[src/rtl/afifo_pkg.sv]
// Shared types and default constants for the afifo write-side arbiter slice.
package afifo_pkg;

  typedef enum logic {
    IDLE  = 1'b0,
    GRANT = 1'b1
  } arb_state_t;

  localparam int AFIFO_DSIZE = 8;
  localparam int AFIFO_ASIZE = 4;
  localparam int ARB_BURST   = 4;

endpackage

[src/rtl/afifo_wr_arb_if.sv]
// Requester bundle plus the afifo write port, as seen by the write-side arbiter.
interface afifo_wr_arb_if #(
  parameter int NREQ  = 4,
  parameter int DSIZE = 8
);
  localparam int IW = (NREQ > 1) ? $clog2(NREQ) : 1;

  logic [NREQ-1:0]       req_valid;
  logic [NREQ*DSIZE-1:0] req_data;
  logic [NREQ-1:0]       req_ready;
  logic                  wfull;
  logic                  winc;
  logic [DSIZE-1:0]      wdata;
  logic [IW-1:0]         grant_id;
  logic                  busy;

  modport master (
    input  req_valid, req_data, wfull,
    output req_ready, winc, wdata, grant_id, busy
  );

  modport slave (
    output req_valid, req_data, wfull,
    input  req_ready, winc, wdata, grant_id, busy
  );

endinterface

[src/rtl/afifo_wr_arb_rr_pick.sv]
// Combinational round-robin selector: first set bit of req searching upward from last+1.
module rr_pick #(
  parameter  int NREQ = 4,
  localparam int IW   = (NREQ > 1) ? $clog2(NREQ) : 1
) (
  input  logic [NREQ-1:0] req,
  input  logic [IW-1:0]   last,
  output logic            found,
  output logic [IW-1:0]   idx
);

  int unsigned k;

  always_comb begin
    found = 1'b0;
    idx   = '0;
    k     = 0;
    for (int unsigned i = 1; i <= NREQ; i++) begin
      k = (32'(last) + i) % NREQ;
      if (!found && req[IW'(k)]) begin
        found = 1'b1;
        idx   = IW'(k);
      end
    end
  end

endmodule

[src/rtl/afifo_wr_arb.sv]
// Round-robin burst arbiter sharing the afifo write port among NREQ producers.
module afifo_wr_arb
  import afifo_pkg::*;
#(
  parameter int NREQ  = 4,
  parameter int DSIZE = AFIFO_DSIZE,
  parameter int BURST = ARB_BURST
) (
  input logic            clk,
  input logic            rst,
  afifo_wr_arb_if.master bus
);

  localparam int IW = (NREQ > 1) ? $clog2(NREQ) : 1;
  localparam int CW = $clog2(BURST) + 1;

  arb_state_t    state_q;
  logic [IW-1:0] grant_id_q;
  logic [IW-1:0] last_q;
  logic [CW-1:0] burst_cnt_q;
  logic          busy_q;

  logic          pick_found;
  logic [IW-1:0] pick_idx;
  logic          g_valid;
  logic          wr;
  logic          burst_last;

  rr_pick #(.NREQ(NREQ)) u_pick (
    .req   (bus.req_valid),
    .last  (last_q),
    .found (pick_found),
    .idx   (pick_idx)
  );

  // Outputs are gated by rst so no transfer can happen on a reset edge.
  always_comb begin
    g_valid       = 1'b0;
    bus.req_ready = '0;
    bus.wdata     = '0;
    if (state_q == GRANT && !rst) begin
      for (int unsigned i = 0; i < NREQ; i++) begin
        if (IW'(i) == grant_id_q) begin
          g_valid          = bus.req_valid[i];
          bus.req_ready[i] = ~bus.wfull;
          bus.wdata        = bus.req_data[i*DSIZE +: DSIZE];
        end
      end
    end
  end

  assign wr           = g_valid & ~bus.wfull;
  assign burst_last   = (burst_cnt_q == CW'(BURST - 1));
  assign bus.winc     = wr;
  assign bus.grant_id = grant_id_q;
  assign bus.busy     = busy_q;

  always_ff @(posedge clk) begin
    if (rst) begin
      state_q     <= IDLE;
      grant_id_q  <= '0;
      last_q      <= IW'(NREQ - 1);
      burst_cnt_q <= '0;
      busy_q      <= 1'b0;
    end else begin
      case (state_q)
        IDLE: begin
          if (pick_found) begin
            grant_id_q  <= pick_idx;
            burst_cnt_q <= '0;
            state_q     <= GRANT;
            busy_q      <= 1'b1;
          end
        end
        GRANT: begin
          if (!g_valid || (wr && burst_last)) begin
            last_q  <= grant_id_q;
            state_q <= IDLE;
            busy_q  <= 1'b0;
          end else if (wr) begin
            burst_cnt_q <= burst_cnt_q + CW'(1);
          end
        end
        default: begin
          state_q <= IDLE;
          busy_q  <= 1'b0;
        end
      endcase
    end
  end

endmodule

[src/flat_wrapper.sv]
// flat-port wrapper written by rule: the top's interface ports become plain ports
module afifo_wr_arb_flat import afifo_pkg::*;
#(
  parameter int NREQ  = 4,
  parameter int DSIZE = AFIFO_DSIZE,
  parameter int BURST = ARB_BURST
)
  (clk, rst, bus_req_valid, bus_req_data, bus_wfull, bus_req_ready, bus_winc, bus_wdata, bus_grant_id, bus_busy);
  afifo_wr_arb_if #(.NREQ(NREQ), .DSIZE(DSIZE)) bus_i ();
  input logic clk;
  input logic rst;
  input wire logic [$bits(bus_i.req_valid)-1:0] bus_req_valid;
  input wire logic [$bits(bus_i.req_data)-1:0] bus_req_data;
  input wire logic [$bits(bus_i.wfull)-1:0] bus_wfull;
  output wire logic [$bits(bus_i.req_ready)-1:0] bus_req_ready;
  output wire logic [$bits(bus_i.winc)-1:0] bus_winc;
  output wire logic [$bits(bus_i.wdata)-1:0] bus_wdata;
  output wire logic [$bits(bus_i.grant_id)-1:0] bus_grant_id;
  output wire logic [$bits(bus_i.busy)-1:0] bus_busy;
  assign bus_i.req_valid = bus_req_valid;
  assign bus_i.req_data = bus_req_data;
  assign bus_i.wfull = bus_wfull;
  assign bus_req_ready = bus_i.req_ready;
  assign bus_winc = bus_i.winc;
  assign bus_wdata = bus_i.wdata;
  assign bus_grant_id = bus_i.grant_id;
  assign bus_busy = bus_i.busy;
  afifo_wr_arb #(.NREQ(NREQ), .DSIZE(DSIZE), .BURST(BURST)) u_core (.clk(clk), .rst(rst), .bus(bus_i));
endmodule
[config.mk]
export PLATFORM = ihp-sg13g2
export DESIGN_NAME = afifo_wr_arb_flat
export DESIGN_NICKNAME = d
export VERILOG_FILES = /design/src/rtl/afifo_pkg.sv /design/src/rtl/afifo_wr_arb_if.sv /design/src/rtl/afifo_wr_arb_rr_pick.sv /design/src/rtl/afifo_wr_arb.sv /design/src/flat_wrapper.sv
export SDC_FILE = /design/constraint.sdc
export NUM_CORES = 1
export LEC_CHECK = 0
export ABC_AREA = 1
export BUFFER_PORTS_ARGS = -buffer_cell sg13g2_buf_2
export CAP_MARGIN = 20
export CORE_AREA = 25 25 88 91
export CTS_CLUSTER_DIAMETER = 200
export DETAILED_ROUTE_END_ITERATION = 7
export DIE_AREA = 0 0 113 116
export PLACE_DENSITY_LB_ADDON = 0.25
export SYNTH_ARGS = -nofsm -noshare
export SYNTH_HDL_FRONTEND = slang
export SYNTH_HIERARCHICAL = 1
export SYNTH_SLANG_ARGS = --single-unit
[constraint.sdc]
create_clock -name clk -period 1.45 [get_ports clk]
set_input_delay 0.2175 -clock clk [delete_from_list [all_inputs] [get_ports clk]]
set_output_delay 0.2175 -clock clk [all_outputs]
set_load 0.02 [all_outputs]
==> flow_metrics.py, run 1 <==
metrics = {
    "clock_tree": {
        "cts-root-buf": "buf_2",
        "cts_hold_buffers": 0,
        "clk_latency_ns": 0.16,
        "cts_sinks": 9,
        "htree_levels": 1,
        "cts_setup_buffers": 0,
        "cts_resized": 0,
        "cts_buffers": 3,
        "cts.clk_slew.worst_paths_ns": 0.06,
        "cts_buffer_depth": 2,
        "cts_tree": "built",
    },
    "timing": {
        "setup_tns_ns": 0,
        "whs_ns": 0.219,
        "setup_viol": 0,
        "hold_viol": 0,
        "fin_crit_sh_pct": 87.5,
        "fmaxAchievable_ghz": 0.788,
        "drv_fanout": 0,
        "final.min_clock_period_ns": 1.27,
        "finalMaxSlewViolations": 0,
        "rsz0062_at_grt": "false",
        "slew_headroom_pct": 92.0,
        "fin_skew_ns": 0.00277,
        "worst_pin_slew_ns": 0.201,
        "timing.final.ws_setup_ns": 0.182,
    },
    "yosys": {
        "synth_area_leaders": "dfrbpq_1 (25%), nand2_2 (12%), a22oi_1 (9.9%), a21oi_1 (8.8%), nand2_1 (8.2%)",
        "netlist_area_um2": 1760,
        "yosys.area.top_type": "dfrbpq_1",
        "synth_warnings": 5,
        "ys_ff_latch": 9,
        "seq_area_frac_synth_pct": 25.0,
        "syn-mean-instance-area_um2": 11.8,
        "synthCells": 149,
        "synthDominantCellAreaShare_pct": 25.0,
        "yosysUniqueCellTypes": 23,
    },
    "cells_and_area": {
        "nNetsFinal": 257,
        "syn2layout_area_growth_pct": 31.6,
        "regArea_um2": 441,
        "utilization_pct": 57.8,
        "drive_above_1_share_pct": 43.3,
        "diodes": 0,
        "fillers": 248,
        "final_cell_area_um2": 2320,
        "multiInputGateArea_um2": 1140,
    },
    "setup_path": {
        "rr_worst_depth": 9,
        "critPathRequiredTime_ns": 1.23,
        "arrival_ns": 1.05,
        "rrSetupSlack_ns": 0.21,
        "crit_fanout": 8,
        "endpoint_kind": "primary output",
        "cp-start-kind": "flop",
        "worstSetupPathType": "flop to primary output",
    },
    "drt": {
        "drt_wl_total_um": 4990,
        "drt-vias-per-instance": 5.49,
        "first_pass_iters": 4,
        "wl_per_cell_um": 23.0,
        "drt_iter0_drc": 86,
        "remaining_drc_errors": 0,
        "vias": 1192,
        "postRouteAntennaNets": 0,
    },
    "die": {
        "core_um2": 4010,
        "taps": 0,
        "rows": 17,
        "start_util_pct": 43.9,
        "die_w_um": 113,
        "dieHeight_um": 116,
        "io_pins": 55,
        "die-area_um2": 13100,
    },
    "power": {
        "switching_power_mw": 0.332,
        "peakVddDrop_mv": 3.47,
        "leakage_nw": 116,
        "swShare_pct": 37.0,
        "p_int_mw": 0.566,
        "powerDensity_nw_per_um2": 387,
        "combPwrFrac_pct": 43.4,
        "clkPwrFrac_pct": 11.5,
        "seq_power_share_pct": 45.0,
    },
    "place": {
        "place.gp.congestion": 0.625,
        "dp_hpwl_um": 4410,
        "pre_cts_ws_ns": 0.244,
        "dpl_cell_area_um2": 2290,
        "io_buffers": 54,
    },
    "global_routing": {
        "track_usage_pct": 5.02,
        "grt_pass1_vias": 1132,
        "grt_overflow": 0,
        "antenna_found_initial": 0,
        "grt_max_degree": 9,
        "grt_first_pass_wirelength_um": 7420,
    },
    "min_path": {
        "worstHoldPathType": "input port to flop",
        "hold_depth": 2,
    },
    "run": {
        "drv_cap": 0,
    },
    "run_status": {
        "status": "complete, no violations",
    },
}
synth_stat cells (all sizes together):
cell,count
nand2,40
inv,19
nor2,19
a21oi,18
a22oi,16
dfrbpq,9
nand3,6
nor2b,6
o21ai,5
nor3,3
nand4,2
xnor2,2
buf,1
nand2b,1
tiehi,1
xor2,1
worst max-delay path, cell delays in order (launching register included):
cell	delay (ns)
dfrbpq_1	0.29
nand2_2	0.09
inv_1	0.16
a22oi_1	0.11
a21oi_1	0.10
buf_2	0.13
cell usage in the layout, fill, tap and decap left out, types with 3 or more instances in the layout:
master     n
a21oi_1   17
a22oi_1   16
buf_1      3
buf_2     57
dfrbpq_1   9
inv_1     14
inv_2      3
nand2_1   20
nand2_2   20
nand3_1    6
nor2_1    11
nor2_2     8
nor2b_1    4
nor3_1     3
o21ai_1    5
tiehi      9
through the flow:
step / std cells / total power [mW]
after global routing: 217 / 0.960
after CTS: 217 / 0.899
after detailed placement: 213 / 0.798
after floorplan: 157 / 0.683
after global placement: 213 / 0.783
final: 217 / 0.898
power groups by stage:
stage	registers [mW]	logic (mW)	clock network, mW
global route	0.410	0.435	0.116
floorplan	0.409	0.274	0
global placement	0.410	0.372	0
detailed placement	0.411	0.387	0
finish	0.405	0.390	0.104
CTS	0.405	0.389	0.105
routing by layer:
metal	GRT usage [%]	wire length [um]	up-vias
Metal1	-	-	633
Metal2	11.6	2280	522
Metal3	8.71	2590	37
Metal4	0	120	0
Metal5	0	0	-
final timing paths:
path | endpoint | from
max | bus_wdata[4] | u_core/bus.grant_id[1]
min | u_core/state_q | rst
max reg2reg | u_core/bus.grant_id[0] | u_core/last_q[0]
min reg2reg | u_core/bus.busy | u_core/bus.busy
kinds of logic after synthesis:
family,synth area share [%]
xor gates and xnor gates,2.47
other,0.412
buffers and inverters,10.1
DFF,25.0
AOI/OAI and AO/OA,22.0
and+or+nand+nor,40.0
cell type report:
type                            instances  area share [%]
Clock inverter                          1           0.235
Tie cell                                9            2.82
Sequential cell                         9            19.0
Multi-Input combinational cell        119            49.0
Timing Repair Buffer                   57            22.1
Inverter                               19            5.71
Clock buffer                            3            1.17
flip-flops by register name, indices dropped and copies added (netlist names):
register	flops
u_core/bus.grant_id	2
u_core/burst_cnt_q	3
u_core/bus.busy	1
u_core/state_q	1
u_core/last_q	2
Power figures use the tool's default switching activity.
==> run 2: changes to the inputs <==
==> constraint.sdc (replaced) <==
create_clock -name clk -period 1.45 [get_ports clk]
set_input_delay 0.2175 -clock clk [delete_from_list [all_inputs] [get_ports clk]]
set_output_delay 0.2175 -clock clk [all_outputs]
set_load 0.1 [all_outputs]
==> flow_metrics.py, run 2 (synthesis gave the netlist of run 1 again) <==
metrics = {
    "run_status": {
        "status": "complete, no violations",
    },
    "clock_tree": {
        "cts_buffer_depth": 2,
        "htree_levels": 1,
        "cts.clk_slew.worst_paths_ns": 0.07,
        "cts_setup_buffers": 0,
        "cts-root-buf": "buf_2",
        "cts_sinks": 9,
        "cts_hold_buffers": 0,
        "cts_tree": "built",
        "clk_latency_ns": 0.16,
        "cts_buffers": 3,
    },
    "cells_and_area": {
        "largest_reg_flops": 3,
        "mostFrequentLayoutCells": "buf_2 (55), nand2_2 (20), nand2_1 (20), a22oi_1 (16), inv_1 (14)",
        "stdcell_count": 217,
        "multiInputGateArea_um2": 1190,
        "final_common_cell": "buf_2",
        "nNetsFinal": 257,
        "fillers": 237,
        "drive_above_1_share_pct": 48.8,
        "diodes": 0,
        "regMostFlops": "u_core/burst_cnt_q",
        "regArea_um2": 445,
        "syn2layout_area_growth_pct": 35.3,
    },
    "timing": {
        "slew_headroom_pct": 89.9,
        "rsz0062_at_grt": "false",
        "hold_viol": 0,
        "timing.final.ws_setup_ns": 0.0740,
        "drv_fanout": 0,
        "final.min_clock_period_ns": 1.38,
        "fin_skew_ns": 0.00818,
        "setup_viol": 0,
        "worst_pin_slew_ns": 0.253,
        "finalMaxSlewViolations": 0,
        "setup_tns_ns": 0,
        "fin_crit_sh_pct": 94.9,
        "fmaxAchievable_ghz": 0.727,
    },
    "die": {
        "die-area_um2": 13100,
        "io_pins": 55,
        "core_um2": 4010,
        "die_w_um": 113,
        "dieHeight_um": 116,
        "rows": 17,
        "taps": 0,
        "start_util_pct": 43.9,
    },
    "place": {
        "place.gp.congestion": 0.590,
        "pre_cts_ws_ns": 0.244,
        "placed_cells": 213,
        "io_buffers": 54,
        "dp_hpwl_um": 4410,
    },
    "setup_path": {
        "arrival_ns": 1.16,
        "cp-start-kind": "flop",
        "endpoint_kind": "primary output",
        "critPathRequiredTime_ns": 1.23,
        "crit_fanout": 8,
        "worstSetupPathType": "flop to primary output",
    },
    "global_routing": {
        "grt_overflow": 0,
        "grt_first_pass_wirelength_um": 7710,
        "grt_pass1_vias": 1201,
        "track_usage_pct": 5.26,
        "antenna_found_initial": 0,
        "grt_max_degree": 9,
    },
    "run": {
        "drv_cap": 0,
    },
    "drt": {
        "wl_per_cell_um": 23.0,
        "first_pass_iters": 7,
        "drt_wl_total_um": 5000,
        "vias": 1177,
        "remaining_drc_errors": 0,
        "drt-vias-per-instance": 5.42,
        "drt_iter0_drc": 79,
        "postRouteAntennaNets": 0,
    },
    "power": {
        "powerDensity_nw_per_um2": 433,
        "peakVddDrop_mv": 8.30,
        "power_mw": 1.03,
        "leakage_nw": 114,
    },
    "min_path": {
        "worstHoldPathType": "input port to flop",
    },
}
[run 2: worst paths after layout]
kind / from / end / slack, ns / depth (start not counted)
worst min-delay path: rst / u_core/bus.busy / 0.22 / 2
worst min register to register: u_core/bus.busy / u_core/bus.busy / 0.31 / 2
worst max-delay path: u_core/state_q / bus_wdata[5] / 0.07 / 6
worst max register to register: u_core/last_q[0] / u_core/bus.grant_id[0] / 0.22 / 9
[run 2: cell type report]
| cell class | count | area share, % |
|---|---|---|
| Timing Repair Buffer | 57 | 21.9 |
| Multi-Input combinational cell | 119 | 49.8 |
| Tie cell | 9 | 2.74 |
| Clock buffer | 3 | 1.14 |
| Clock inverter | 1 | 0.228 |
| Sequential cell | 9 | 18.6 |
| Inverter | 19 | 5.56 |
[run 2: repair_timing]
item | CTS | global route
resized for setup | 0 | 2
endpoints found under the hold margin | 0 | 0
endpoints found under the setup margin | 0 | 2
[run 2: worst max-delay path, stage by stage (launching register included)]
cell and delay, ns:
dfrbpq_1 0.29, inv_4 0.06, nor2_2 0.09, inv_4 0.04
buf_1 0.19, a21oi_2 0.09, buf_2 0.23
[run 2: per-layer routing]
layer | wire length, um | GRT usage, % | vias up
Metal1 | - | - | 630
Metal2 | 3070 | 15.2 | 512
Metal3 | 1790 | 6.75 | 35
Metal4 | 139 | 0 | 0
Metal5 | 0 | 0 | -
[run 2: stage by stage]
step                      util, %  cell area [um^2]  hold slack, ns
after global placement       58.4              2340           0.298
after floorplan                 -              1870           0.270
after global routing         59.5              2380           0.217
after detailed placement     58.4              2340           0.299
final                        59.5              2380           0.217
after CTS                    59.2              2370           0.213
[run 2: power breakdown]
| group | switching [mW] | internal [mW] |
|---|---|---|
| Clock | 0.0593 | 0.0433 |
| Combinational | 0.357 | 0.163 |
| Sequential | 0.0374 | 0.372 |
==> run 3: changes to the inputs <==
--- a/config.mk
+++ b/config.mk
@@ -8,10 +8,10 @@
 export ABC_AREA = 1
 export BUFFER_PORTS_ARGS = -buffer_cell sg13g2_buf_2
 export CAP_MARGIN = 20
-export CORE_AREA = 25 25 88 91
+export CORE_AREA = 22 22 85 88
 export CTS_CLUSTER_DIAMETER = 200
 export DETAILED_ROUTE_END_ITERATION = 7
-export DIE_AREA = 0 0 113 116
+export DIE_AREA = 0 0 107 110
 export PLACE_DENSITY_LB_ADDON = 0.25
 export SYNTH_ARGS = -nofsm -noshare
 export SYNTH_HDL_FRONTEND = slang
==> flow_metrics.py, run 3 (synthesis gave the netlist of run 1 again) <==
metrics = {
    "timing": {
        "fin_skew_ns": 0.000626,
        "final.min_clock_period_ns": 1.34,
        "timing.final.ws_setup_ns": 0.111,
        "setup_tns_ns": 0,
        "fmaxAchievable_ghz": 0.747,
        "worst_pin_slew_ns": 0.228,
        "hold_viol": 0,
        "rsz0062_at_grt": "false",
        "fin_crit_sh_pct": 92.3,
        "whs_ns": 0.222,
        "slew_headroom_pct": 90.9,
        "drv_fanout": 0,
        "finalMaxSlewViolations": 0,
        "setup_viol": 0,
    },
    "clock_tree": {
        "htree_levels": 1,
        "cts.clk_slew.worst_paths_ns": 0.05,
        "cts_hold_buffers": 0,
        "cts_buffer_depth": 2,
        "cts_buffers": 3,
        "cts_setup_buffers": 0,
        "clk_latency_ns": 0.16,
        "cts_tree": "built",
        "cts-root-buf": "buf_2",
        "cts_sinks": 9,
        "cts_resized": 0,
    },
    "drt": {
        "remaining_drc_errors": 0,
        "postRouteAntennaNets": 0,
        "first_pass_iters": 4,
        "drt_wl_total_um": 5100,
        "metal2_length_um": 2810,
        "metal3WireLength_um": 2130,
        "drt_iter0_drc": 60,
        "metal4WireLength_um": 169,
        "drt-vias-per-instance": 5.59,
        "wl_per_cell_um": 23.5,
        "vias": 1214,
    },
    "power": {
        "peakVddDrop_mv": 4.21,
        "powerDensity_nw_per_um2": 436,
        "leakage_nw": 117,
    },
    "place": {
        "dp_hpwl_um": 4460,
        "pre_cts_ws_ns": 0.229,
        "io_buffers": 54,
        "place.gp.congestion": 0.552,
    },
    "setup_path": {
        "cp-start-kind": "flop",
        "worstSetupPathType": "flop to primary output",
        "critPathRequiredTime_ns": 1.23,
        "crit_fanout": 8,
        "arrival_ns": 1.12,
        "endpoint_kind": "primary output",
    },
    "die": {
        "start_util_pct": 43.6,
        "die-area_um2": 11800,
        "taps": 0,
        "rows": 17,
        "dieHeight_um": 110,
        "io_pins": 55,
        "core_um2": 4040,
        "die_w_um": 107,
    },
    "global_routing": {
        "metal2_usage_pct": 16.5,
        "antenna_found_initial": 0,
        "use_metal3_pct": 8.31,
        "grt_max_degree": 9,
        "grt_pass1_vias": 1174,
        "grt_first_pass_wirelength_um": 7710,
        "use_metal4_pct": 0,
        "track_usage_pct": 5.98,
        "top_usage_layer": "Metal2",
        "grt_overflow": 0,
    },
    "cells_and_area": {
        "nNetsFinal": 257,
        "largest_reg_flops": 3,
        "mostFrequentLayoutCells": "buf_2 (57), nand2_2 (20), nand2_1 (20), a22oi_1 (16), inv_1 (14)",
        "final_common_cell": "buf_2",
        "fillers": 237,
        "syn2layout_area_growth_pct": 34.7,
        "regMostFlops": "u_core/burst_cnt_q",
        "drive_above_1_share_pct": 48.8,
        "regArea_um2": 445,
        "diodes": 0,
        "multiInputGateArea_um2": 1190,
    },
    "min_path": {
        "worstHoldPathType": "input port to flop",
    },
    "run_status": {
        "status": "complete, no violations",
    },
    "run": {
        "drv_cap": 0,
    },
}
==> run 3: path summary, 6_finish.rpt <==
path	from	endpoint	slack [ns]	cells after the start
min	rst	u_core/burst_cnt_q[1]	0.22	2
max	u_core/bus.grant_id[0]	bus_wdata[4]	0.11	6
min reg2reg	u_core/burst_cnt_q[2]	u_core/burst_cnt_q[2]	0.32	2
max reg2reg	u_core/last_q[0]	u_core/bus.grant_id[0]	0.21	9
==> run 3: final cells by class <==
| type | instances | share of cell area, % |
|---|---|---|
| inverters | 19 | 5.58 |
| flip-flops and latches | 9 | 18.7 |
| clock inverters | 1 | 0.229 |
| clock buffers | 3 | 1.15 |
| repair buffers | 57 | 21.6 |
| tie cells | 9 | 2.75 |
| multi-input cells | 119 | 50.0 |
==> run 3: critical path, cell delays in order (launching register included) <==
cell	delay, ns
dfrbpq_2	0.24
inv_2	0.05
nand2_2	0.07
inv_1	0.16
a22oi_1	0.12
a21oi_2	0.09
buf_2	0.22
==> run 3: power by group <==
group	internal (mW)	switching [mW]
clock network	0.0432	0.0551
logic	0.161	0.364
registers	0.372	0.0392
total	0.577	0.458
==> run 3: through the flow <==
| step | cell area (um^2) | cells | utilization (%) | power [mW] |
|---|---|---|---|---|
| floorplan | 1870 | 157 | - | 0.817 |
| global route | 2370 | 217 | 58.7 | 1.09 |
| CTS | 2370 | 217 | 58.7 | 1.04 |
| global placement | 2340 | 213 | 57.9 | 0.920 |
| detailed placement | 2340 | 213 | 57.9 | 0.939 |
| finish | 2370 | 217 | 58.7 | 1.03 |
==> run 3: metal layers <==
metal,vias up,share of wire (%)
Metal2,540,55
Metal3,40,42
Metal5,-,0
Metal4,0,3.3
Metal1,634,-
